Note: the PDK is modified. The flow below ran on ASAP7 with modified .lib files, in which the cells' delays, pin capacitances and power were randomly rescaled. The results are therefore not those of the original ASAP7. The other PDK files (.lef, .gds, wire RC) are unchanged.

**src/rtl/miniRV_pkg.sv**
```systemverilog
// Shared miniRV constants and types for the instruction-fetch slice.
package miniRV_pkg;

    localparam int XLEN        = 32;
    localparam int INSTR_BYTES = 4;

    typedef enum logic {
        BOOT,
        RUN
    } fetch_state_t;

    function automatic logic [XLEN-1:0] pc_next_seq(input logic [XLEN-1:0] pc);
        return pc + XLEN'(INSTR_BYTES);
    endfunction

endpackage

```
**src/rtl/sync_fifo.sv**
```systemverilog
// Single-clock FIFO with synchronous flush; head is presented combinationally.
module sync_fifo #(
    parameter int WIDTH = 32,
    parameter int DEPTH = 2
) (
    input  logic                     clk,
    input  logic                     rst_n,
    input  logic                     flush,
    input  logic                     push,
    input  logic [WIDTH-1:0]         push_data,
    input  logic                     pop,
    output logic [WIDTH-1:0]         pop_data,
    output logic                     empty,
    output logic                     full,
    output logic [$clog2(DEPTH):0]   count
);

    localparam int AW = $clog2(DEPTH);

    logic [WIDTH-1:0] mem [DEPTH];
    logic [AW-1:0]    wr_ptr;
    logic [AW-1:0]    rd_ptr;
    logic             do_push;
    logic             do_pop;

    assign empty    = (count == '0);
    assign full     = (count == (AW+1)'(DEPTH));
    assign do_pop   = pop && !empty;
    // A push into a full FIFO is accepted when the head leaves in the same cycle.
    assign do_push  = push && (!full || do_pop);
    assign pop_data = mem[rd_ptr];

    always_ff @(posedge clk or negedge rst_n) begin
        if (!rst_n) begin
            wr_ptr <= '0;
            rd_ptr <= '0;
            count  <= '0;
            for (int unsigned i = 0; i < DEPTH; i++) begin
                mem[i] <= '0;
            end
        end else if (flush) begin
            wr_ptr <= '0;
            rd_ptr <= '0;
            count  <= '0;
        end else begin
            if (do_push) begin
                mem[wr_ptr] <= push_data;
                wr_ptr      <= wr_ptr + 1'b1;
            end
            if (do_pop) begin
                rd_ptr <= rd_ptr + 1'b1;
            end
            unique case ({do_push, do_pop})
                2'b10:   count <= count + 1'b1;
                2'b01:   count <= count - 1'b1;
                default: count <= count;
            endcase
        end
    end

endmodule

```
**src/rtl/fetch_unit.sv**
```systemverilog
// miniRV instruction-fetch stage: drives the PC register, issues credit-limited
// memory requests, queues responses for decode and squashes fetches on redirect.
module fetch_unit
    import miniRV_pkg::*;
#(
    parameter logic [31:0] RESET_PC = 32'h0000_0000,
    parameter int          QDEPTH   = 2
) (
    input  logic        clk,
    input  logic        rst_n,
    input  logic [31:0] pc_q,
    output logic [31:0] pc_d,
    output logic        pc_en,
    output logic        imem_req_valid,
    input  logic        imem_req_ready,
    output logic [31:0] imem_req_addr,
    input  logic        imem_rsp_valid,
    input  logic [31:0] imem_rsp_data,
    input  logic        redirect_valid,
    input  logic [31:0] redirect_pc,
    output logic        if_valid,
    input  logic        if_ready,
    output logic [31:0] if_pc,
    output logic [31:0] if_instr
);

    localparam int CW = $clog2(QDEPTH) + 1;

    fetch_state_t        state;
    logic [CW-1:0]       outstanding;
    logic [CW-1:0]       discard;
    logic [CW-1:0]       q_count;
    logic [CW-1:0]       fl_count;
    logic                credit_ok;
    logic                redirect_run;
    logic                req_hs;
    logic                rsp_accept;
    logic                q_pop;
    logic                q_empty;
    logic                q_full;
    logic                fl_empty;
    logic                fl_full;
    logic [XLEN-1:0]     fl_pc;
    logic [2*XLEN-1:0]   q_head;

    // Queue slots already claimed by in-flight requests count against the credit.
    assign credit_ok      = ({1'b0, outstanding} + {1'b0, q_count}) < (CW+1)'(QDEPTH);
    assign redirect_run   = (state == RUN) && redirect_valid;
    assign imem_req_valid = (state == RUN) && credit_ok && (discard == '0) && !redirect_valid;
    assign imem_req_addr  = pc_q;
    assign req_hs         = imem_req_valid && imem_req_ready;
    assign rsp_accept     = (state == RUN) && imem_rsp_valid && (discard == '0) && !redirect_valid;

    assign if_valid = !q_empty;
    assign q_pop    = if_valid && if_ready;
    assign if_pc    = q_head[2*XLEN-1:XLEN];
    assign if_instr = q_head[XLEN-1:0];

    always_comb begin
        pc_en = 1'b0;
        pc_d  = '0;
        if (rst_n) begin
            if (state == BOOT) begin
                pc_en = 1'b1;
                pc_d  = RESET_PC;
            end else if (redirect_valid) begin
                pc_en = 1'b1;
                pc_d  = redirect_pc;
            end else if (req_hs) begin
                pc_en = 1'b1;
                pc_d  = pc_next_seq(pc_q);
            end
        end
    end

    always_ff @(posedge clk or negedge rst_n) begin
        if (!rst_n) begin
            state       <= BOOT;
            outstanding <= '0;
            discard     <= '0;
        end else begin
            if (state == BOOT) begin
                state <= RUN;
            end
            unique case ({req_hs, imem_rsp_valid})
                2'b10:   outstanding <= outstanding + 1'b1;
                2'b01:   outstanding <= outstanding - 1'b1;
                default: outstanding <= outstanding;
            endcase
            // Everything still in flight after this edge belongs to the squashed path.
            if (redirect_run) begin
                discard <= outstanding - CW'(imem_rsp_valid);
            end else if ((discard != '0) && imem_rsp_valid) begin
                discard <= discard - 1'b1;
            end
        end
    end

    sync_fifo #(
        .WIDTH (XLEN),
        .DEPTH (QDEPTH)
    ) u_inflight (
        .clk       (clk),
        .rst_n     (rst_n),
        .flush     (redirect_run),
        .push      (req_hs),
        .push_data (pc_q),
        .pop       (rsp_accept),
        .pop_data  (fl_pc),
        .empty     (fl_empty),
        .full      (fl_full),
        .count     (fl_count)
    );

    sync_fifo #(
        .WIDTH (2*XLEN),
        .DEPTH (QDEPTH)
    ) u_iqueue (
        .clk       (clk),
        .rst_n     (rst_n),
        .flush     (redirect_run),
        .push      (rsp_accept),
        .push_data ({fl_pc, imem_rsp_data}),
        .pop       (q_pop),
        .pop_data  (q_head),
        .empty     (q_empty),
        .full      (q_full),
        .count     (q_count)
    );

    a_rsp_has_space: assert property (@(posedge clk) disable iff (!rst_n)
        rsp_accept |-> !q_full);
    a_rsp_has_pc: assert property (@(posedge clk) disable iff (!rst_n)
        rsp_accept |-> !fl_empty);
    a_req_has_slot: assert property (@(posedge clk) disable iff (!rst_n)
        req_hs |-> !fl_full);
    // Only live (non-discarded) requests keep a PC in the in-flight FIFO.
    a_inflight_track: assert property (@(posedge clk) disable iff (!rst_n)
        fl_count == (outstanding - discard));

endmodule

```
**config.mk**
```make
export PLATFORM = asap7
export DESIGN_NAME = fetch_unit
export DESIGN_NICKNAME = d
export VERILOG_FILES = /design/src/rtl/miniRV_pkg.sv /design/src/rtl/sync_fifo.sv /design/src/rtl/fetch_unit.sv
export SDC_FILE = /design/constraint.sdc
export NUM_CORES = 1
export LEC_CHECK = 0
export ABC_AREA = 1
export BC_NLDM_LIB_FILES = /design/modified/asap7sc7p5t_AO_RVT_FF_nldm_211120.lib /design/modified/asap7sc7p5t_INVBUF_RVT_FF_nldm_220122.lib /design/modified/asap7sc7p5t_OA_RVT_FF_nldm_211120.lib /design/modified/asap7sc7p5t_SIMPLE_RVT_FF_nldm_211120.lib /design/modified/asap7sc7p5t_SEQ_RVT_FF_nldm_220123.lib
export BUFFER_PORTS_ARGS = -buffer_cell BUFx2_ASAP7_75t_R
export CORE_ASPECT_RATIO = 1.25
export CORE_MARGIN = 1
export CORE_UTILIZATION = 59
export CORNER = BC
export DETAILED_ROUTE_END_ITERATION = 8
export GPL_TIMING_DRIVEN = 0
export PLACE_DENSITY_LB_ADDON = 0.15
export SLEW_MARGIN = 20
export SYNTH_ARGS = -nofsm -noshare
export SYNTH_HDL_FRONTEND = slang
export SYNTH_HIERARCHICAL = 1
export SYNTH_MINIMUM_KEEP_SIZE = 0
export SYNTH_SLANG_ARGS = --single-unit
export TNS_END_PERCENT = 50
```
**constraint.sdc**
```tcl
# times in ps, capacitances in fF
create_clock -name clk -period 400 [get_ports clk]
set_input_delay 40 -clock clk [delete_from_list [all_inputs] [get_ports clk]]
set_output_delay 40 -clock clk [all_outputs]
set_load 5 [all_outputs]
```
**asap7_excerpts/config.mk**
```make
# From asap7/config.mk (excerpt)
# The design's config.mk overrides what is set with ?=.
export DONT_USE_CELLS          = *x1p*_ASAP7* *xp*_ASAP7*
export DONT_USE_CELLS          += SDF* ICG*
export IO_PLACER_H             ?= M4
export IO_PLACER_V             ?= M5
export PLACE_DENSITY ?= 0.60
export MIN_ROUTING_LAYER       ?= M2
export MIN_CLK_ROUTING_LAYER   ?= M4
export MAX_ROUTING_LAYER       ?= M7
```
**asap7_excerpts/tech.lef**
```lef
# From asap7/lef/asap7_tech_1x_201209.lef (excerpt)
LAYER M1
  TYPE ROUTING ;
  DIRECTION VERTICAL ;
  PITCH 0.036 ;
  WIDTH 0.018 ;
END M1
LAYER M2
  TYPE ROUTING ;
  DIRECTION HORIZONTAL ;
  WIDTH 0.018 ;
  PITCH 0.045 0.036 ;
END M2
LAYER M3
  TYPE ROUTING ;
  DIRECTION VERTICAL ;
  PITCH 0.036 ;
  WIDTH 0.018 ;
END M3
LAYER M4
  TYPE ROUTING ;
  DIRECTION HORIZONTAL ;
  PITCH 0.048 ;
  WIDTH 0.024 ;
END M4
LAYER M5
  TYPE ROUTING ;
  DIRECTION VERTICAL ;
  PITCH 0.048 ;
  WIDTH 0.024 ;
END M5
LAYER M6
  TYPE ROUTING ;
  DIRECTION HORIZONTAL ;
  PITCH 0.064 ;
  WIDTH 0.032 ;
END M6
LAYER M7
  TYPE ROUTING ;
  DIRECTION VERTICAL ;
  PITCH 0.064 ;
  WIDTH 0.032 ;
  TYPE ROUTING ;
  DIRECTION VERTICAL ;
END M7
# From asap7/lef/asap7sc7p5t_28_R_1x_220121a.lef (excerpt)
SITE asap7sc7p5t
  CLASS CORE ;
  SIZE 0.054 BY 0.270 ;
END asap7sc7p5t
```
**asap7_excerpts/setRC.tcl**
```tcl
# From asap7/setRC.tcl (excerpt)
# kohm/um and fF/um, for estimates until the routed wires are extracted.
set_layer_rc -layer M2 -resistance 4.62311E-02 -capacitance 1.84542E-01
set_layer_rc -layer M3 -resistance 3.63251E-02 -capacitance 1.53955E-01
set_layer_rc -layer M4 -resistance 2.03083E-02 -capacitance 1.89434E-01
set_layer_rc -layer M5 -resistance 1.93005E-02 -capacitance 1.71593E-01
set_layer_rc -layer M6 -resistance 1.18619E-02 -capacitance 1.76146E-01
set_layer_rc -layer M7 -resistance 1.25311E-02 -capacitance 1.47030E-01
set_wire_rc -signal -resistance 3.23151E-02 -capacitance 1.73323E-01
set_wire_rc -clock -resistance 5.13971E-02 -capacitance 1.44549E-01
```
**asap7_excerpts/modified/cells.lib**
```liberty
/* modified .lib: these are not the original PDK's values */
/* An excerpt, not the whole library; the values are the modified ones that the flow read. Cells:
   for some kinds of gate, the type with the most instances after synthesis of the first run. Some
   cells of the worst setup path after synthesis of the first run are included. Some of that path's
   arcs have their delay table, with only the index points near the path's slews and loads. Where
   several tables fit an arc's edges, the slowest sets its delay; tables that set no delay on this
   path are left out. The other tables are samples, cut to their first index points. All files have
   the units and conditions of the first. Everything else is left out. */
/* /design/modified/asap7sc7p5t_AO_RVT_FF_nldm_211120.lib (modified) */
library (asap7sc7p5t_AO_RVT_FF_nldm_211120) {
  delay_model : table_lookup;
  capacitive_load_unit (1,ff);
  leakage_power_unit : "1pW";
  time_unit : "1ps";
  voltage_unit : "1V";
  nom_voltage : 0.77;
  lu_table_template (delay_template_7x7_x1) {
    variable_1 : input_net_transition;
    variable_2 : total_output_net_capacitance;
  }
  cell (AO21x1_ASAP7_75t_R) {
    area : 0.08748;
    leakage_power () {
      value : 119.742;
    }
    pin (Y) {
      direction : output;
      function : "(A1 * A2) + (B)";
      max_capacitance : 46.08;
    }
    pin (A1) {
      direction : input;
      capacitance : 0.551807;
      rise_capacitance : 0.551807;
      fall_capacitance : 0.544321;
    }
    pin (A2) {
      direction : input;
      capacitance : 0.564414;
      rise_capacitance : 0.564414;
      fall_capacitance : 0.564261;
    }
    pin (B) {
      direction : input;
      capacitance : 0.564672;
      rise_capacitance : 0.557868;
      fall_capacitance : 0.564672;
    }
  }
  cell (AOI21x1_ASAP7_75t_R) {
    area : 0.11664;
    pin (Y) {
      direction : output;
      function : "(!A1 * !B) + (!A2 * !B)";
      max_capacitance : 23.04;
      timing () {
        related_pin : "B";
        timing_sense : negative_unate;
        timing_type : combinational;
        when : "(A1 * !A2)";
        cell_fall (delay_template_7x7_x1) {
          index_1 ("5, 10");
          index_2 ("0.72, 1.44, 2.88");
          values ( \
            "6.9719, 8.7831, 12.3921", \
            "8.69478, 10.8835, 14.459" \
          );
        }
      }
    }
    pin (A1) {
      direction : input;
      capacitance : 1.10341;
      rise_capacitance : 1.08872;
      fall_capacitance : 1.10341;
    }
    pin (A2) {
      direction : input;
      capacitance : 0.969895;
      rise_capacitance : 0.969068;
      fall_capacitance : 0.969895;
    }
    pin (B) {
      direction : input;
      capacitance : 1.10504;
      rise_capacitance : 1.10504;
      fall_capacitance : 1.10283;
    }
  }
}
/* /design/modified/asap7sc7p5t_INVBUF_RVT_FF_nldm_220122.lib (modified) */
library (asap7sc7p5t_INVBUF_RVT_FF_nldm_211120) {
  lu_table_template (delay_template_7x7_x1) {
    variable_1 : input_net_transition;
    variable_2 : total_output_net_capacitance;
  }
  cell (BUFx12f_ASAP7_75t_R) {
    area : 0.26244;
    pin (Y) {
      direction : output;
      function : "A";
      max_capacitance : 368.64;
      timing () {
        related_pin : "A";
        timing_sense : positive_unate;
        timing_type : combinational;
        cell_rise (delay_template_7x7_x1) {
          index_1 ("20, 40");
          index_2 ("11.52, 23.04");
          values ( \
            "26.6591, 31.5299", \
            "31.8553, 36.8082" \
          );
        }
      }
    }
    pin (A) {
      direction : input;
      capacitance : 2.5237;
      rise_capacitance : 2.5237;
      fall_capacitance : 2.519;
    }
  }
  cell (BUFx2_ASAP7_75t_R) {
    area : 0.0729;
    leakage_power () {
      value : 213.098;
    }
    pin (Y) {
      direction : output;
      function : "A";
      max_capacitance : 92.16;
    }
    pin (A) {
      direction : input;
      capacitance : 0.559731;
      rise_capacitance : 0.559731;
      fall_capacitance : 0.559405;
    }
  }
  cell (INVx1_ASAP7_75t_R) {
    area : 0.04374;
    leakage_power () {
      value : 53.1644;
    }
    pin (Y) {
      direction : output;
      function : "!A";
      max_capacitance : 46.08;
      timing () {
        related_pin : "A";
        timing_sense : negative_unate;
        timing_type : combinational;
        cell_rise (delay_template_7x7_x1) {
          index_1 ("20, 40, 80, 160");
          index_2 ("1.44, 2.88, 5.76");
          values ( \
            "15.3676, 21.3788, 31.4916", \
            "20.4636, 28.5161, 40.7094", \
            "27.651, 38.3851, 54.8004", \
            "37.646, 51.9481, 74.3465" \
          );
        }
      }
    }
    pin (A) {
      direction : input;
      capacitance : 0.642693;
      rise_capacitance : 0.642657;
      fall_capacitance : 0.642693;
    }
  }
}
/* /design/modified/asap7sc7p5t_OA_RVT_FF_nldm_211120.lib (modified) */
library (asap7sc7p5t_OA_RVT_FF_nldm_211120) {
  lu_table_template (delay_template_7x7_x1) {
    variable_1 : input_net_transition;
    variable_2 : total_output_net_capacitance;
  }
  power_lut_template (power_template_7x7_x1) {
    variable_1 : input_transition_time;
    variable_2 : total_output_net_capacitance;
  }
  cell (OAI21x1_ASAP7_75t_R) {
    area : 0.11664;
    leakage_power () {
      value : 180.402;
    }
    pin (Y) {
      direction : output;
      function : "(!A1 * !A2) + (!B)";
      max_capacitance : 46.08;
      timing () {
        related_pin : "A2";
        timing_sense : negative_unate;
        timing_type : combinational;
        cell_fall (delay_template_7x7_x1) {
          index_1 ("5, 10, 20, 40");
          index_2 ("1.44, 2.88, 5.76");
          values ( \
            "8.46407, 11.6946, 18.083", \
            "9.5714, 12.8191, 19.2354", \
            "11.2712, 14.8364, 21.4886", \
            "13.7395, 17.9584, 25.3379" \
          );
        }
      }
      internal_power () {
        related_pin : "B";
        when : "(!A1 * A2)";
        rise_power (power_template_7x7_x1) {
          index_1 ("5, 10");
          index_2 ("0.72, 1.44, 2.88");
          values ( \
            "0.515581, 0.52555, 0.539416", \
            "0.503637, 0.509652, 0.522363" \
          );
        }
      }
    }
    pin (A1) {
      direction : input;
      capacitance : 1.4127;
      rise_capacitance : 1.4127;
      fall_capacitance : 1.39641;
    }
    pin (A2) {
      direction : input;
      capacitance : 1.22997;
      rise_capacitance : 1.22848;
      fall_capacitance : 1.22997;
    }
    pin (B) {
      direction : input;
      capacitance : 1.57193;
      rise_capacitance : 1.57123;
      fall_capacitance : 1.57193;
    }
  }
}
/* /design/modified/asap7sc7p5t_SIMPLE_RVT_FF_nldm_211120.lib (modified) */
library (asap7sc7p5t_SIMPLE_RVT_FF_nldm_250407) {
  lu_table_template (delay_template_7x7) {
    variable_1 : input_net_transition;
    variable_2 : total_output_net_capacitance;
  }
  power_lut_template (power_template_7x7) {
    variable_1 : input_transition_time;
    variable_2 : total_output_net_capacitance;
  }
  cell (AND2x2_ASAP7_75t_R) {
    area : 0.08748;
    cell_leakage_power : 205.626;
    leakage_power () {
      value : 205.626;
    }
    pin (Y) {
      direction : output;
      function : "(A * B)";
      max_capacitance : 92.16;
      internal_power () {
        related_pin : "B";
        rise_power (power_template_7x7) {
          index_1 ("5, 10");
          index_2 ("1.44, 2.88");
          values ( \
            "1.08565, 1.12191", \
            "1.06923, 1.10092" \
          );
        }
      }
    }
    pin (A) {
      direction : input;
      capacitance : 0.667322;
      rise_capacitance : 0.667322;
      fall_capacitance : 0.653998;
    }
    pin (B) {
      direction : input;
      capacitance : 0.680873;
      rise_capacitance : 0.679844;
      fall_capacitance : 0.680873;
    }
  }
  cell (AND3x4_ASAP7_75t_R) {
    area : 0.20412;
    pin (Y) {
      direction : output;
      function : "(A * B * C)";
      max_capacitance : 184.32;
      timing () {
        related_pin : "A";
        timing_sense : positive_unate;
        timing_type : combinational;
        cell_fall (delay_template_7x7) {
          index_1 ("20, 40, 80");
          index_2 ("2.88, 5.76, 11.52");
          values ( \
            "22.4365, 24.9343, 29.1275", \
            "28.0924, 30.7001, 34.9893", \
            "36.1091, 38.9234, 43.4072" \
          );
        }
      }
    }
    pin (A) {
      direction : input;
      capacitance : 1.28061;
      rise_capacitance : 1.27821;
      fall_capacitance : 1.28061;
    }
    pin (B) {
      direction : input;
      capacitance : 1.22804;
      rise_capacitance : 1.22804;
      fall_capacitance : 1.18995;
    }
    pin (C) {
      direction : input;
      capacitance : 1.2699;
      rise_capacitance : 1.2699;
      fall_capacitance : 1.2305;
    }
  }
  cell (NAND2x1_ASAP7_75t_R) {
    area : 0.08748;
    cell_leakage_power : 124.139;
    leakage_power () {
      value : 124.139;
    }
    pin (Y) {
      direction : output;
      function : "(!A) + (!B)";
      max_capacitance : 46.08;
    }
    pin (A) {
      direction : input;
      capacitance : 1.00345;
      rise_capacitance : 1.00345;
      fall_capacitance : 0.972138;
    }
    pin (B) {
      direction : input;
      capacitance : 1.00491;
      rise_capacitance : 1.00341;
      fall_capacitance : 1.00491;
    }
  }
  cell (NAND2x2_ASAP7_75t_R) {
    area : 0.1458;
    pin (Y) {
      direction : output;
      function : "(!A) + (!B)";
      max_capacitance : 92.16;
      timing () {
        related_pin : "A";
        timing_sense : negative_unate;
        timing_type : combinational;
        cell_rise (delay_template_7x7) {
          index_1 ("10, 20, 40");
          index_2 ("2.88, 5.76");
          values ( \
            "20.1399, 27.1162", \
            "25.9392, 33.2174", \
            "34.5189, 44.0098" \
          );
        }
      }
    }
    pin (A) {
      direction : input;
      capacitance : 1.95215;
      rise_capacitance : 1.95215;
      fall_capacitance : 1.89366;
    }
    pin (B) {
      direction : input;
      capacitance : 2.06624;
      rise_capacitance : 2.06269;
      fall_capacitance : 2.06624;
    }
  }
  cell (NOR2x1_ASAP7_75t_R) {
    area : 0.08748;
    cell_leakage_power : 124.774;
    leakage_power () {
      value : 124.774;
    }
    pin (Y) {
      direction : output;
      function : "(!A * !B)";
      max_capacitance : 46.08;
      timing () {
        related_pin : "A";
        timing_sense : negative_unate;
        timing_type : combinational;
        cell_rise (delay_template_7x7) {
          index_1 ("5, 10, 20");
          index_2 ("0.72, 1.44");
          values ( \
            "12.0128, 15.3573", \
            "14.1705, 17.6218", \
            "16.9504, 21.0653" \
          );
        }
      }
    }
    pin (A) {
      direction : input;
      capacitance : 1.35091;
      rise_capacitance : 1.30541;
      fall_capacitance : 1.35091;
    }
    pin (B) {
      direction : input;
      capacitance : 1.3692;
      rise_capacitance : 1.3692;
      fall_capacitance : 1.36677;
    }
  }
  cell (OR2x2_ASAP7_75t_R) {
    area : 0.08748;
    pin (Y) {
      direction : output;
      function : "(A) + (B)";
      max_capacitance : 92.16;
      timing () {
        related_pin : "A";
        timing_sense : positive_unate;
        timing_type : combinational;
        cell_rise (delay_template_7x7) {
          index_1 ("10, 20, 40, 80");
          index_2 ("1.44, 2.88");
          values ( \
            "15.2106, 17.4659", \
            "18.0345, 20.2896", \
            "22.1264, 24.4261", \
            "27.5882, 30.0104" \
          );
        }
      }
    }
    pin (A) {
      direction : input;
      capacitance : 0.493742;
      rise_capacitance : 0.482899;
      fall_capacitance : 0.493742;
    }
    pin (B) {
      direction : input;
      capacitance : 0.491956;
      rise_capacitance : 0.491956;
      fall_capacitance : 0.491465;
    }
  }
  cell (OR3x1_ASAP7_75t_R) {
    area : 0.08748;
    cell_leakage_power : 157.991;
    leakage_power () {
      value : 157.991;
    }
    pin (Y) {
      direction : output;
      function : "(A) + (B) + (C)";
      max_capacitance : 46.08;
    }
    pin (A) {
      direction : input;
      capacitance : 0.562178;
      rise_capacitance : 0.562178;
      fall_capacitance : 0.561122;
    }
    pin (B) {
      direction : input;
      capacitance : 0.527341;
      rise_capacitance : 0.517256;
      fall_capacitance : 0.527341;
    }
    pin (C) {
      direction : input;
      capacitance : 0.55579;
      rise_capacitance : 0.54452;
      fall_capacitance : 0.55579;
    }
  }
  cell (TIEHIx1_ASAP7_75t_R) {
    area : 0.04374;
    cell_leakage_power : 1.89401;
    leakage_power () {
      value : 1.89401;
    }
    pin (H) {
      direction : output;
      function : "1";
    }
  }
  cell (XOR2x2_ASAP7_75t_R) {
    area : 0.16038;
    cell_leakage_power : 321.749;
    leakage_power () {
      value : 321.749;
    }
    pin (Y) {
      direction : output;
      function : "(A * !B) + (!A * B)";
      max_capacitance : 92.16;
      timing () {
        related_pin : "A";
        timing_sense : non_unate;
        timing_type : combinational;
        cell_rise (delay_template_7x7) {
          index_1 ("5, 10");
          index_2 ("1.44, 2.88");
          values ( \
            "32.1551, 35.7538", \
            "34.1977, 37.8021" \
          );
        }
      }
    }
    pin (A) {
      direction : input;
      capacitance : 0.91616;
      rise_capacitance : 0.845221;
      fall_capacitance : 0.91616;
    }
    pin (B) {
      direction : input;
      capacitance : 0.995201;
      rise_capacitance : 0.995201;
      fall_capacitance : 0.989184;
    }
  }
}
/* /design/modified/asap7sc7p5t_SEQ_RVT_FF_nldm_220123.lib (modified) */
library (asap7sc7p5t_SEQ_RVT_FF_nldm_220123) {
  lu_table_template (delay_template_7x7) {
    variable_1 : input_net_transition;
    variable_2 : total_output_net_capacitance;
  }
  power_lut_template (passive_power_template_7x1) {
    variable_1 : input_transition_time;
  }
  cell (DFFASRHQNx1_ASAP7_75t_R) {
    area : 0.37908;
    leakage_power () {
      value : 305.074;
    }
    pin (QN) {
      direction : output;
      function : "IQN";
      max_capacitance : 46.08;
      timing () {
        related_pin : "CLK";
        timing_sense : non_unate;
        timing_type : rising_edge;
        cell_fall (delay_template_7x7) {
          index_1 ("5, 10");
          index_2 ("2.88, 5.76");
          values ( \
            "77.1484, 93.0433", \
            "79.6859, 95.5761" \
          );
        }
      }
    }
    pin (CLK) {
      direction : input;
      capacitance : 0.518247;
      rise_capacitance : 0.518247;
      fall_capacitance : 0.518047;
      internal_power () {
        when : "(!D * !RESETN * !SETN * !QN)";
        rise_power (passive_power_template_7x1) {
          index_1 ("5, 10, 20");
          values ( \
            "0.58872, 0.580202, 0.571951" \
          );
        }
      }
    }
    pin (D) {
      direction : input;
      capacitance : 0.642132;
      rise_capacitance : 0.642132;
      fall_capacitance : 0.639126;
    }
    pin (RESETN) {
      direction : input;
      capacitance : 0.826996;
      rise_capacitance : 0.826996;
      fall_capacitance : 0.824312;
    }
    pin (SETN) {
      direction : input;
      capacitance : 1.19939;
      rise_capacitance : 1.19697;
      fall_capacitance : 1.19939;
    }
    ff (IQN,IQNN) {
      clear : "!SETN";
      clocked_on : "CLK";
      next_state : "!D";
      preset : "!RESETN";
    }
  }
}
```
(results with the modified .lib)
Word-level counts from Yosys, hierarchy flattened
Cells that the tools add are included.

operators by class
  add/subtract/negate cells = 14
  order comparisons = 7
  equal/unequal tests = 8
  multiplexer cells = 35
  bitwise gates (word level) = 5
  reductions and logical operators = 37

operator list
  operator                                             count
  two-way mux 32 bit                                   8
  two-way mux 64 bit                                   4
  bitwise mux 128 bit                                  1
  bitwise mux 64 bit                                   1
  demux 64 bit (select 1 bit)                          1
  adder 32 x 3 -> 32 bit (second input constant)       1
  demux 32 bit (select 1 bit)                          1
  logical AND 1 bit                                    16
  nonzero test 2 bit                                   7
  two-way mux 1 bit                                    12
  one-hot mux 2 bit (2 select lines)                   3
  == test 2 bit (second input constant)                5
  >= comparator 2 bit (second input constant)          4
  two-way mux 2 bit                                    4
  inverter 1 -> 2 bit                                  4
  subtractor 2 x 1 -> 2 bit (second input constant)    4
  adder 2 x 1 -> 2 bit (second input constant)         3
  == test 2 x 1 -> 1 bit (second input constant)       3
  logical NOT 2 bit                                    3
  nonzero test 3 bit                                   2
  logical NOT 1 bit                                    5
  adder 1 bit (second input constant)                  4
  < comparator 2 x 1 -> 1 bit (second input constant)  2
  AND reduction 2 bit                                  2
  other kinds (5)                                      6

storage, ports and cells
  register bits after elaboration = 205
  output and inout port bits = 131
  word-level logic and storage cells = 119

Logic depth before layout (Yosys ltp)
Gate-level depths: netlist of the first run.

  word-level depth = 10
  gate-level depth with buffers = 11

Modules after synthesis
The synthesis of the first run kept the hierarchy.

modules (own cells, without submodules)
  module                   instances  cells each  area an instance (um2)  seq. area each (um2)
  sync_fifo at u_iqueue    1          795         108.242                 50.039
  sync_fifo at u_inflight  1          416         58.655                  25.777
  fetch_unit               1          317         31.012                  1.895

Least setup slack after synthesis of the first run
OpenSTA, ideal clock, no wires.

  kind = reg2reg
  start point = register u_iqueue.count[1]
  end point = register u_inflight/mem[32] in the netlist's numbering
  arrival = 317.4 ps
  required time = 374.7 ps
  slack = 57.3 ps
  stages on the path, launching flop included = 12
  buffers on the path = 4
  period minus slack after synthesis = 342.7 ps
  cells stage by stage = DFFASRHQNx1 -> INVx1 -> OR2x2 -> AOI21x1 -> AND3x4 -> BUFx12f -> BUFx12f -> NAND2x2 -> BUFx12f -> BUFx12f -> OAI21x1 -> OAI21x1

on the way
  cells in the longest elaborated chain, start to end = 8

RTL lines
  what                             line              RTL
  from (decl)                      sync_fifo.sv:15   output logic [$clog2(DEPTH):0] count
  from (signal assigned)           sync_fifo.sv:54   2'b10: count <= count + 1'b1;
  from (signal assigned)           sync_fifo.sv:55   2'b01: count <= count - 1'b1;
  from (signal assigned)           sync_fifo.sv:56   default: count <= count;
  adder 2 x 2 -> 3 bit             fetch_unit.sv:47  assign credit_ok = ({1'b0, outstanding} + {1'b0, q_count}) < (CW+1)'(QDEPTH);
  < comparator 3 x 2 -> 1 bit      fetch_unit.sv:47
  logical AND 1 bit (3 in series)  fetch_unit.sv:49  assign imem_req_valid = (state == RUN) && credit_ok && (discard == '0) && !redirect_valid;
  logical AND 1 bit                fetch_unit.sv:51  assign req_hs = imem_req_valid && imem_req_ready;
  via req_hs                       fetch_unit.sv:36  logic req_hs;
  logical AND 1 bit                sync_fifo.sv:30   assign do_push = push && (!full || do_pop);
  AND reduction 2 bit (no line)    -
  to (signal, indexed assignment)  sync_fifo.sv:47   mem[wr_ptr] <= push_data;
  to (decl)                        sync_fifo.sv:20   logic [WIDTH-1:0] mem [DEPTH];

The timed path passes the listed nets, and every way through them passes these cells.
A chain may end at the register's enable or synchronous reset.

Final worst setup path of the first run
  start point = register u_iqueue.count[1]
  end point = output port pc_d[28]

on the way
  cells in the longest elaborated chain, start to end = 10

RTL lines
  what                             line              RTL
  adder 2 x 2 -> 3 bit             fetch_unit.sv:47
  < comparator 3 x 2 -> 1 bit      fetch_unit.sv:47
  logical AND 1 bit (3 in series)  fetch_unit.sv:49
  logical AND 1 bit                fetch_unit.sv:51
  via req_hs                       fetch_unit.sv:36
  two-way mux 32 bit               fetch_unit.sv:69  end else if (req_hs) begin
  two-way mux 32 bit               fetch_unit.sv:66  end else if (redirect_valid) begin
  two-way mux 32 bit               fetch_unit.sv:63  if (state == BOOT) begin
  two-way mux 32 bit               fetch_unit.sv:62  if (rst_n) begin
  to (decl)                        fetch_unit.sv:12  output logic [31:0] pc_d,

The timed path passes the listed nets, and every way through them passes these cells.

Cells and area after synthesis of the first run, for the excerpt's cell types
instances and area
  library cell      count  area of all instances (um2)
  OAI21x1           425    49.572
  INVx1             305    13.341
  AND2x2            218    19.071
  DFFASRHQNx1       205    77.711
  AO21x1            100    8.748
  BUFx2             69     5.030
  NAND2x1           31     2.712
  BUFx12f           24     6.299
  AOI21x1           13     1.516
  NOR2x1            11     0.962
  OR3x1             10     0.875
  XOR2x2            8      1.283
  OR2x2             8      0.700
  NAND2x2           3      0.437
  TIEHIx1           3      0.131
  AND3x4            1      0.204
  other types (14)  94     9.317
  all cells         1528   197.909

Slew, load and delay along the worst setup path after synthesis of the first run
OpenSTA, ideal clock, no wires.

launch
  kind = reg2reg
  launch clock arrival = 0.0 ps

arcs
  library cell  timing arc  transitions  input transition (ps)  load capacitance (fF)  arc delay (ps)  output arrival (ps)
  DFFASRHQNx1   CLK->QN     rise->fall   0.0                    3.35                   77.2            77.2
  INVx1         A->Y        fall->rise   47.9                   2.56                   28.6            105.8
  OR2x2         A->Y        rise->rise   35.3                   1.11                   20.6            126.4
  AOI21x1       B->Y        rise->fall   7.5                    1.93                   11.0            137.4
  AND3x4        A->Y        fall->fall   23.3                   3.76                   24.2            161.6
  BUFx12f       A->Y        fall->fall   10.1                   8.76                   22.4            183.9
  BUFx12f       A->Y        fall->fall   12.1                   17.07                  26.6            210.6
  NAND2x2       A->Y        fall->rise   18.4                   3.51                   26.6            237.2
  BUFx12f       A->Y        rise->rise   31.5                   20.06                  33.3            270.5
  BUFx12f       A->Y        rise->rise   24.1                   12.28                  28.0            298.5
  OAI21x1       A2->Y       rise->fall   17.0                   1.57                   11.1            309.6
  OAI21x1       B->Y        fall->rise   18.2                   0.64                   7.8             317.4

end of the path
  arrival = 317.4 ps
  required time = 374.7 ps
  slack = 57.3 ps

(results with the modified .lib)
==> impl_metrics.tcl, run 1 <==
set metrics [dict create \
    drive_gt1_frac 0.414 \
    path_cells "INVx2, OR2x2, AOI21x1, AND3x4, BUFx12f, BUFx12f, OAI21x1, OAI21x1, AND2x2, BUFx6f" \
    syn2layout_area_growth_pct 31.0 \
    cap_violations 0 \
    wirelength_mm 4.61 \
    diodes 0 \
    rr_endpoint "u_iqueue/mem[8]" \
    drtIter0Drc 301 \
    cts_buffers 24 \
    gp_congestion 0.569 \
    vias 15667 \
    skew_ps 9.00 \
    setup_viol 32 \
    rsz0062_at_grt "yes" \
    nets 2379 \
    insertion_delay_ps 114 \
    finalPower_mw 5.60 \
    power.switching_mw 1.64 \
    die_h_um 22.5 \
    hold_viol 0 \
    combinationalPowerShare 0.502 \
    r2r-start "u_iqueue/count[0]" \
    worst_pin_slew_ps 161 \
    grt_pass1_vias 15169 \
    drc_errors 0 \
    die_area_um2 413 \
    place_hpwl_mm 3.24 \
    crit_start "u_iqueue/count[1]" \
    cp-start-kind "flop" \
    timing.final.crit_share 1.07 \
    pin_count 233 \
    syn_area_per_cell_um2 0.130 \
    m4_length_um 499 \
    clock_path_buffers 3 \
    violations "negative setup slack" \
    dr.pass1.iters 5 \
    end_kind "output port" \
    internal_power_mw 3.95 \
    worstRegToRegCells 11 \
    ant_nets 0 \
    cpPeakStageDelay_ps 78 \
    row_count 75 \
    worstPathArrival_ps 390 \
    status "complete, but fails checks" \
    wl_m3_mm 2.55 \
    fin_crit_ps 430 \
    wire_per_inst_um 1.89 \
    nFillCells 1515 \
    ctsRootBufferMaster "BUFx4" \
    required_ps 360 \
    grt_pass1_wl_mm 7.44 \
    max_freq_mhz 2330 \
    hold_path_end "u_inflight/mem[32]" \
    clk_transition_reported_paths_ps 19 \
    grtUsageTotal 0.135 \
    grt_overflow 0 \
    fin_ws_ps -29.9 \
    wl_m2_mm 1.49 \
    rrSetupSlack_ps 8 \
    h-tree-depth 1 \
    p_seq_frac 0.321 \
    initial_core_util 0.598 \
    p_leak_nw 312 \
    worst_hold_path_type "in -> reg" \
    critical_path_class "reg -> out" \
    powerDensity_nw_per_um2 21600 \
    cts_tree "done" \
    hold_slack_ps 5.39 \
    vias_per_cell 6.41 \
    floorplan.core_area_um2 330 \
    die_x_um 18.4 \
    crit_path_top_delay_cell "DFFASRHQNx1" \
    switching_share 0.293 \
    grt_max_degree 73 \
    io_buffers 231 \
    drv_slew 0 \
    ys_warn_count 34 \
    min_from "pc_q[0]" \
    syn_area_um2 198 \
    synth_cells 1525 \
    vdd_drop_max_uv 11900 \
    slew_headroom 0.496 \
    path_max_fanout 6 \
    cts_num_sinks 205 \
    hold_path_depth 6 \
    pwr-share-clk 0.176 \
]
## stage by stage
step / worst slack (ps) / utilization / std cells / setup TNS (ps) / cell area, um^2
2_1_floorplan: 61.8 / - / 1728 / 0 / 207
3_3_place_gp: -273 / 0.690 / 2109 / -11163 / 228
3_5_place_dp: 30.2 / 0.693 / 2112 / 0 / 229
4_1_cts: -24.7 / 0.780 / 2437 / -451 / 258
5_1_grt: -42.3 / 0.784 / 2443 / -1030 / 259
6_report: -29.9 / 0.784 / 2443 / -561 / 259
## per-layer routing
| layer | global-route usage | share of wire |
|---|---|---|
| M2 | 0.285 | 0.32 |
| M3 | 0.312 | 0.55 |
| M4 | 0.0365 | 0.11 |
| M5 | 0.0207 | 0.017 |
| M6 | 0 | 0 |
| M7 | 0 | 0 |
## cell type report
cell class | count | area (um^2) | share of cell area
Tap cell | 150 | 4.37 | 0.0169
Multi-Input combinational cell | 880 | 91.6 | 0.354
Timing Repair Buffer | 523 | 41.4 | 0.160
Clock buffer | 42 | 5.93 | 0.0229
Sequential cell | 205 | 77.7 | 0.300
Inverter | 312 | 13.9 | 0.0535
Buffer | 125 | 15.0 | 0.0581
Tie cell | 206 | 9.01 | 0.0348
## power groups by stage
stage / combinational, mW / clock, mW / sequential (mW)
global placement: 2.47 / 0 / 1.85
floorplan: 2.05 / 0 / 1.83
finish: 2.81 / 0.987 / 1.80
CTS: 2.75 / 0.991 / 1.80
global route: 2.90 / 1.02 / 1.81
detailed placement: 2.51 / 0 / 1.84
## state kept, by name, indices dropped and copies added (netlist names), 2 cells and up
register	count
u_inflight/mem	64
discard	2
u_iqueue/count	2
u_inflight/count	2
u_iqueue/mem	128
outstanding	2
## worst max-delay path by stage
| stage | endpoint | cells after the start | slack (ps) |
|---|---|---|---|
| after floorplan | u_iqueue/mem[53] | 9 | 62 |
| after global placement | pc_d[15] | 5 | -273 |
| after detailed placement | u_inflight/mem[33] | 11 | 30 |
| after CTS | pc_d[28] | 10 | -25 |
| after global routing | pc_d[24] | 10 | -42 |
| final | pc_d[28] | 10 | -30 |
## worst max-delay path: cells and delay by family, from the launching register on
family,cells,cell delay [ps]
AOI/OAI and AO/OA,3,43
buffers and inverters,4,83
DFF,1,78
and+or+nand+nor,3,62
## layout by cell type, fill, tap and decap left out, drive strengths merged, types with 13 or more instances in the layout
cell type and count:
INV 312, DFFASRHQN 205, OAI21 425, TIEHI 206, AOI21 13, AO21 100, AND3 29, NAND2 34
BUF 690, AND2 215
## timing repair
action	CTS	global route
gates cloned	3	1
endpoints found under the hold margin	273	4
setup buffers	10	3
setup endpoints to repair	91	95
resized for setup	85	33
pin swaps	1	4
hold buffers	270	2
Note: power is estimated with default switching activity, not from simulation.
==> run 2: changes to the inputs <==
CORE_UTILIZATION = 45   (was 59)
SYNTH_HIERARCHICAL = not set   (was 1)
SYNTH_MINIMUM_KEEP_SIZE = not set   (was 0)
(results with the modified .lib)
==> run 2 against run 1 <==
Net effect: the flow now finishes without violations; die area grew 13%; count of clock-buffer cells in the layout is 25 lower; first-iteration DRC count shrank 39%; cell count decreased by 17%; sequential power increased by 33%; largest cell class unchanged.
==> impl_metrics.tcl, run 2 <==
set metrics [dict create \
    status "completed" \
    crit_path_top_delay_cell "DFFASRHQNx1" \
    die_area_um2 466 \
    synth_most_common_cell "DFFASRHQNx1" \
    required_ps 360 \
    synthAdderAreaFrac 0 \
    die_h_um 23.9 \
    stdcell_count 2037 \
    internal_power_mw 4.46 \
    syn_area_um2 172 \
    nFillCells 2098 \
    final_common_cell "BUFx2" \
    grtUsageTotal 0.111 \
    ys_top_cells_by_area "DFFASRHQNx1, AND2x2, AOI21x1" \
    slew_headroom 0.454 \
    cpPeakStageDelay_ps 72 \
    synthArstFlopShare 1.00 \
    synth-compound-area-share 0.225 \
    drv_slew 0 \
    final_cell_mix "BUFx2, TIEHIx1, DFFASRHQNx1, AND2x2" \
    synth_comb_area_leader "simple AND/OR/NAND/NOR gates" \
    path_cells "INVx2, AND2x4, NAND2x2, OR3x2, BUFx6f, NOR2x1, OA21x2, OA21x2, BUFx4f" \
    skew_ps 7.31 \
    combinationalPowerShare 0.447 \
    synthXorXnorAreaFrac 0.00838 \
    power.switching_mw 1.56 \
    powerDensity_nw_per_um2 26700 \
    top_register "u_iqueue.mem" \
    cts_num_sinks 205 \
    critical_path_class "reg -> out" \
    hold_viol 0 \
    cts_buffers 13 \
    wire_per_inst_um 2.09 \
    largest_reg_flops 128 \
    crit_top_cell "OA21x2" \
    insertion_delay_ps 95 \
    vdd_drop_max_uv 7690 \
    dr.pass1.iters 3 \
    fin_crit_ps 394 \
    preCtsSetupSlack_ps 23.5 \
    cts_tree "done" \
    synthDominantCellAreaShare 0.451 \
    finalPower_mw 6.02 \
    worst_pin_slew_ps 175 \
    p_leak_nw 266 \
    reg_top3 "u_iqueue.mem: 128 flops, u_inflight.mem: 64 flops" \
    path_max_fanout 5 \
    clock_path_buffers 3 \
    worstPathArrival_ps 354 \
    end_kind "output port" \
    path_buf_inv 3 \
    max_freq_mhz 2540 \
    row_count 80 \
    rsz0062_at_grt "yes" \
    yosys-top-cells-count "DFFASRHQNx1, AND2x2, AOI21x1, NOR2x1, AO21x1" \
    fin_ws_ps 6.03 \
    clk_transition_reported_paths_ps 21 \
    timing.final.crit_share 0.985 \
    setup_viol 0 \
    h-tree-depth 1 \
    cap_violations 0 \
    grt_pass1_wl_mm 6.67 \
    ys_warn_count 1 \
    drc_errors 0 \
    ant_nets 0 \
    grt_overflow 0 \
    switching_share 0.259 \
    ctsRootBufferMaster "BUFx8" \
    dp.cells 1797 \
    cp-start-kind "flop" \
    grt_max_degree 74 \
    cp_top_family "simple AND/OR/NAND/NOR gates" \
    grt_pass1_vias 12619 \
    die_x_um 19.5 \
    diodes 0 \
    drtIter0Drc 184 \
    ys_seq_elements 205 \
    synth_cell_types 31 \
    drive_gt1_frac 0.451 \
    yosys.area.top_type "DFFASRHQNx1" \
    rrSetupSlack_ps 29 \
    vias 13294 \
    syn2layout_area_growth_pct 30.7 \
    yosys.area_share.simple 0.249 \
    io_buffers 219 \
    pwr-share-clk 0.154 \
    place_hpwl_mm 3.13 \
    gp_congestion 0.568 \
    syn_area_per_cell_um2 0.142 \
    wirelength_mm 4.26 \
    synth_cells 1210 \
    pin_count 233 \
    floorplan.core_area_um2 377 \
    synth_flop_cell "DFFASRHQNx1" \
    worst_hold_path_type "in -> reg" \
    p_seq_frac 0.399 \
    vias_per_cell 6.53 \
    nets 1973 \
    ys_seq_area_frac 0.451 \
    initial_core_util 0.457 \
]
-- run 2: cell type report --
cell class / count / area, um^2 / area share
plain buffers: 115 / 10.6 / 0.0472
tie cells: 206 / 9.01 / 0.0400
clock buffers: 17 / 4.64 / 0.0206
flip-flops and latches: 205 / 77.7 / 0.345
clock inverters: 4 / 0.321 / 0.00142
multi-input cells: 863 / 83.4 / 0.370
repair buffers: 441 / 33.6 / 0.149
well taps: 160 / 4.67 / 0.0207
inverters: 26 / 1.25 / 0.00557
-- run 2: cell families (layout without fill, tap and decap cells) --
kind of cell,Yosys count,after routing
compound gates,371,371
xor+xnor,9,9
buf+inv,141,603
flops,205,205
other cells,1,206
simple gates,483,483
-- run 2: per-stage QoR --
step	cell area (um^2)	setup TNS, ps	utilization	hold slack [ps]
2_1_floorplan	181	0	-	12.1
3_3_place_gp	202	-13440	0.536	60.3
3_5_place_dp	203	0	0.539	45.9
4_1_cts	224	0	0.595	0.213
5_1_grt	225	-46.3	0.598	3.52
6_report	225	0	0.598	3.77
-- run 2: per-layer routing --
metal / track usage / routed length, um
M6: 0 / 0
M2: 0.246 / 1550
M7: 0 / 0
M3: 0.246 / 2210
M4: 0.0300 / 413
M5: 0.0155 / 86
-- run 2: final timing paths --
kind / from / end / depth (start not counted)
max: state / pc_d[12] / 9
min: pc_q[24] / u_inflight.mem[24] / 4
max reg2reg: u_iqueue.count[0] / u_iqueue.mem[76] / 10
min reg2reg: u_inflight.mem[31] / u_inflight.mem[31] / 1
max in group asynchronous: rst_n / u_iqueue.mem[56] / 5
min in group asynchronous: rst_n / u_iqueue.mem[33] / 4
-- run 2: timing repair --
action	CTS	global route
setup buffers	8	4
setup endpoints to repair	85	54
pin swaps	1	2
gates resized for setup	33	18
gates cloned	1	0
hold endpoints to repair	284	2
hold buffers	204	2
-- run 2: worst reg2reg max path, stage delays in order (launching register included) --
cell and delay (ps):
DFFASRHQNx1 75, BUFx3 35, INVx2 16, NOR3x1 17, INVx1 32, AND3x1 26
BUFx3 26, BUFx12f 29, BUFx2 43, AO21x1 27, BUFx2 21
-- run 2: power by group through the flow --
| stage | clock, mW | combinational, mW | sequential, mW |
|---|---|---|---|
| floorplan | 0 | 1.91 | 2.43 |
| global route | 0.950 | 2.78 | 2.42 |
| CTS | 0.930 | 2.68 | 2.40 |
| detailed placement | 0 | 2.46 | 2.46 |
| global placement | 0 | 2.44 | 2.49 |
| finish | 0.924 | 2.69 | 2.40 |
==> run 3: changes to the inputs <==
ABC_AREA = 0   (was 1)
PLACE_DENSITY_LB_ADDON = 0.3   (was 0.15)
(results with the modified .lib)
==> run 3 against run 2 <==
Net effect: the flow now finishes with violations (negative setup slack); non-clock buffer count shrank 17; synthesized cell count grew 1.5%; routed wire length shrank 4.7%; final area shrank 2.2%.
==> impl_metrics.tcl, run 3 <==
set metrics [dict create \
    floorplan.core_area_um2 367 \
    path_max_fanout 5 \
    largest_reg_flops 128 \
    syn2layout_area_growth_pct 30.8 \
    synthArstFlopShare 1.00 \
    use_m4 0.0326 \
    setup_viol 26 \
    yosys.area.top_type "DFFASRHQNx1" \
    top_register "u_iqueue.mem" \
    worstPathArrival_ps 374 \
    syn_area_per_cell_um2 0.137 \
    place_hpwl_mm 2.95 \
    grt_pass1_wl_mm 6.35 \
    ys_seq_area_frac 0.462 \
    combinationalPowerShare 0.439 \
    p_seq_frac 0.415 \
    worst_pin_slew_ps 145 \
    hold_slack_ps 1.65 \
    cap_violations 0 \
    nets 1968 \
    clock_path_buffers 3 \
    timing.final.crit_share 1.04 \
    worst_hold_path_type "in -> reg" \
    grtUsageTotal 0.107 \
    power.switching_mw 1.58 \
    pin_count 233 \
    final_cell_mix "BUFx2, TIEHIx1, DFFASRHQNx1, OA21x2, INVx1" \
    drive_gt1_frac 0.458 \
    die_area_um2 456 \
    cts_buffers 12 \
    rsz0062_at_grt "yes" \
    synthDominantCellAreaShare 0.462 \
    wirelength_mm 4.06 \
    violations "negative setup slack" \
    grt_pass1_vias 12378 \
    ctsRootBufferMaster "BUFx8" \
    die_x_um 19.3 \
    finalPower_mw 6.18 \
    status "complete, but fails checks" \
    drv_slew 0 \
    critical_path_class "reg -> out" \
    switching_share 0.255 \
    reg_top3 "u_iqueue.mem: 128 flops, u_inflight.mem: 64 flops" \
    grt_overflow 0 \
    cts_num_sinks 205 \
    use_m3 0.237 \
    cp-endpoint "pc_d[3]" \
    vias_per_cell 6.46 \
    vias 13111 \
    gp_congestion 0.570 \
    dr.pass1.iters 4 \
    row_count 79 \
    drtIter0Drc 270 \
    skew_ps 8.54 \
    worstRegToRegCells 9 \
    crit_start "state" \
    vdd_drop_max_uv 8700 \
    initial_core_util 0.458 \
    ys_warn_count 1 \
    fin_ws_ps -14.4 \
    ys_seq_elements 205 \
    drc_errors 0 \
    insertion_delay_ps 95 \
    grt_use_m2 0.234 \
    die_h_um 23.6 \
    hold_viol 0 \
    required_ps 360 \
    rrSetupSlack_ps 9 \
    rr_endpoint "u_inflight.mem[4]" \
    end_kind "output port" \
    internal_power_mw 4.61 \
    synth_cells 1228 \
    h-tree-depth 1 \
    ant_nets 0 \
    r2r-start "state" \
    synth_most_common_cell "DFFASRHQNx1" \
    slew_headroom 0.548 \
    wire_per_inst_um 2.00 \
    pwr-share-clk 0.145 \
    yosys-top-cells-count "DFFASRHQNx1, OA21x2, INVx1" \
    synth_flop_cell "DFFASRHQNx1" \
    grt_max_degree 61 \
    cp-start-kind "flop" \
    p_leak_nw 246 \
    cts_tree "done" \
    ys_top_cells_by_area "DFFASRHQNx1, OA21x2, AO21x1" \
    powerDensity_nw_per_um2 28100 \
    max_freq_mhz 2410 \
    grt.busiest_layer "M3" \
    synth_cell_types 30 \
    fin_crit_ps 414 \
    clk_transition_reported_paths_ps 21 \
    final_common_cell "BUFx2" \
    diodes 0 \
    io_buffers 222 \
    syn_area_um2 168 \
]
==> run 3: changes by cell type in the layout (fill, tap and decap cells not counted), moves of 8 or more <==
cell	before	now
BUFx6f	15	23
OA21x2	50	168
INVx1	19	137
OR2x2	4	65
OR3x1	13	3
AND2x2	192	20
OAI21x1	44	1
NAND2x1	87	117
BUFx2	490	461
AOI21x1	135	4
AO32x1	6	34
XOR2x2	6	23
==> run 3: power by group through the flow <==
stage | sequential [mW] | clock, mW | combinational [mW]
floorplan | 2.59 | 0 | 2.03
detailed placement | 2.62 | 0 | 2.56
global placement | 2.64 | 0 | 2.54
CTS | 2.57 | 0.906 | 2.71
finish | 2.57 | 0.899 | 2.72
global route | 2.59 | 0.928 | 2.81
==> run 3: worst min-delay path by stage <==
stage,depth (start not counted),from,slack [ps],end
after global placement,2,imem_rsp_data[1],62,u_iqueue.mem[65]
after CTS,4,imem_rsp_data[28],0.2,u_iqueue.mem[92]
final,4,imem_rsp_data[27],2,u_iqueue.mem[91]
after floorplan,0,rst_n,12,discard[0]
after detailed placement,1,rst_n,44,u_iqueue.mem[8]
after global routing,4,pc_q[0],0.3,u_inflight.mem[32]
==> run 3: area by class of cell <==
cell class,count,area [um^2]
clock buffers,20,4.74
flip-flops and latches,205,77.7
repair buffers,419,33.1
multi-input cells,764,74.1
plain buffers,120,11.0
tie cells,206,9.01
well taps,158,4.61
inverters,138,6.08
fillers,1900,147
==> run 3: repair_timing <==
action,4_1_cts,5_1_grt
cloned,1,1
pin swaps,5,6
setup buffers,9,1
hold buffers,181,1
setup endpoints to repair,72,81
hold endpoints to repair,191,1
==> run 3: cells by family after synthesis <==
group	synth area share
AOI/OAI and AO/OA	0.203
buffers and inverters	0.0989
and+or+nand+nor	0.207
xor gates and xnor gates	0.0295
DFF	0.462
other	0.000260
==> run 3: worst max-delay path, stage by stage (launching register included) <==
cell and delay [ps]:
DFFASRHQNx1 98, NOR2x2 27, BUFx3 28, AND4x2 33, BUFx6f 25, AO32x1 26
AND2x2 18, BUFx6f 21
==> run 3: through the flow <==
step	instances	worst slack (ps)	area, um^2	TNS [ps]	utilization
global placement	1813	-321	198	-11110	0.539
CTS	2027	-16.9	219	-336	0.597
floorplan	1433	91.8	177	0	-
global route	2030	-24.8	220	-412	0.600
finish	2030	-14.4	220	-145	0.600
detailed placement	1816	-11.8	199	-114	0.542
==> run 3: layer usage <==
| layer | wire (um) | share of wire | vias up |
|---|---|---|---|
| M1 | - | - | 5005 |
| M2 | 1380 | 0.34 | 7165 |
| M3 | 2100 | 0.52 | 853 |
| M4 | 495 | 0.12 | 82 |
| M5 | 81 | 0.020 | 4 |
| M6 | 0 | 0 | 2 |
| M7 | 1 | 0.00025 | - |
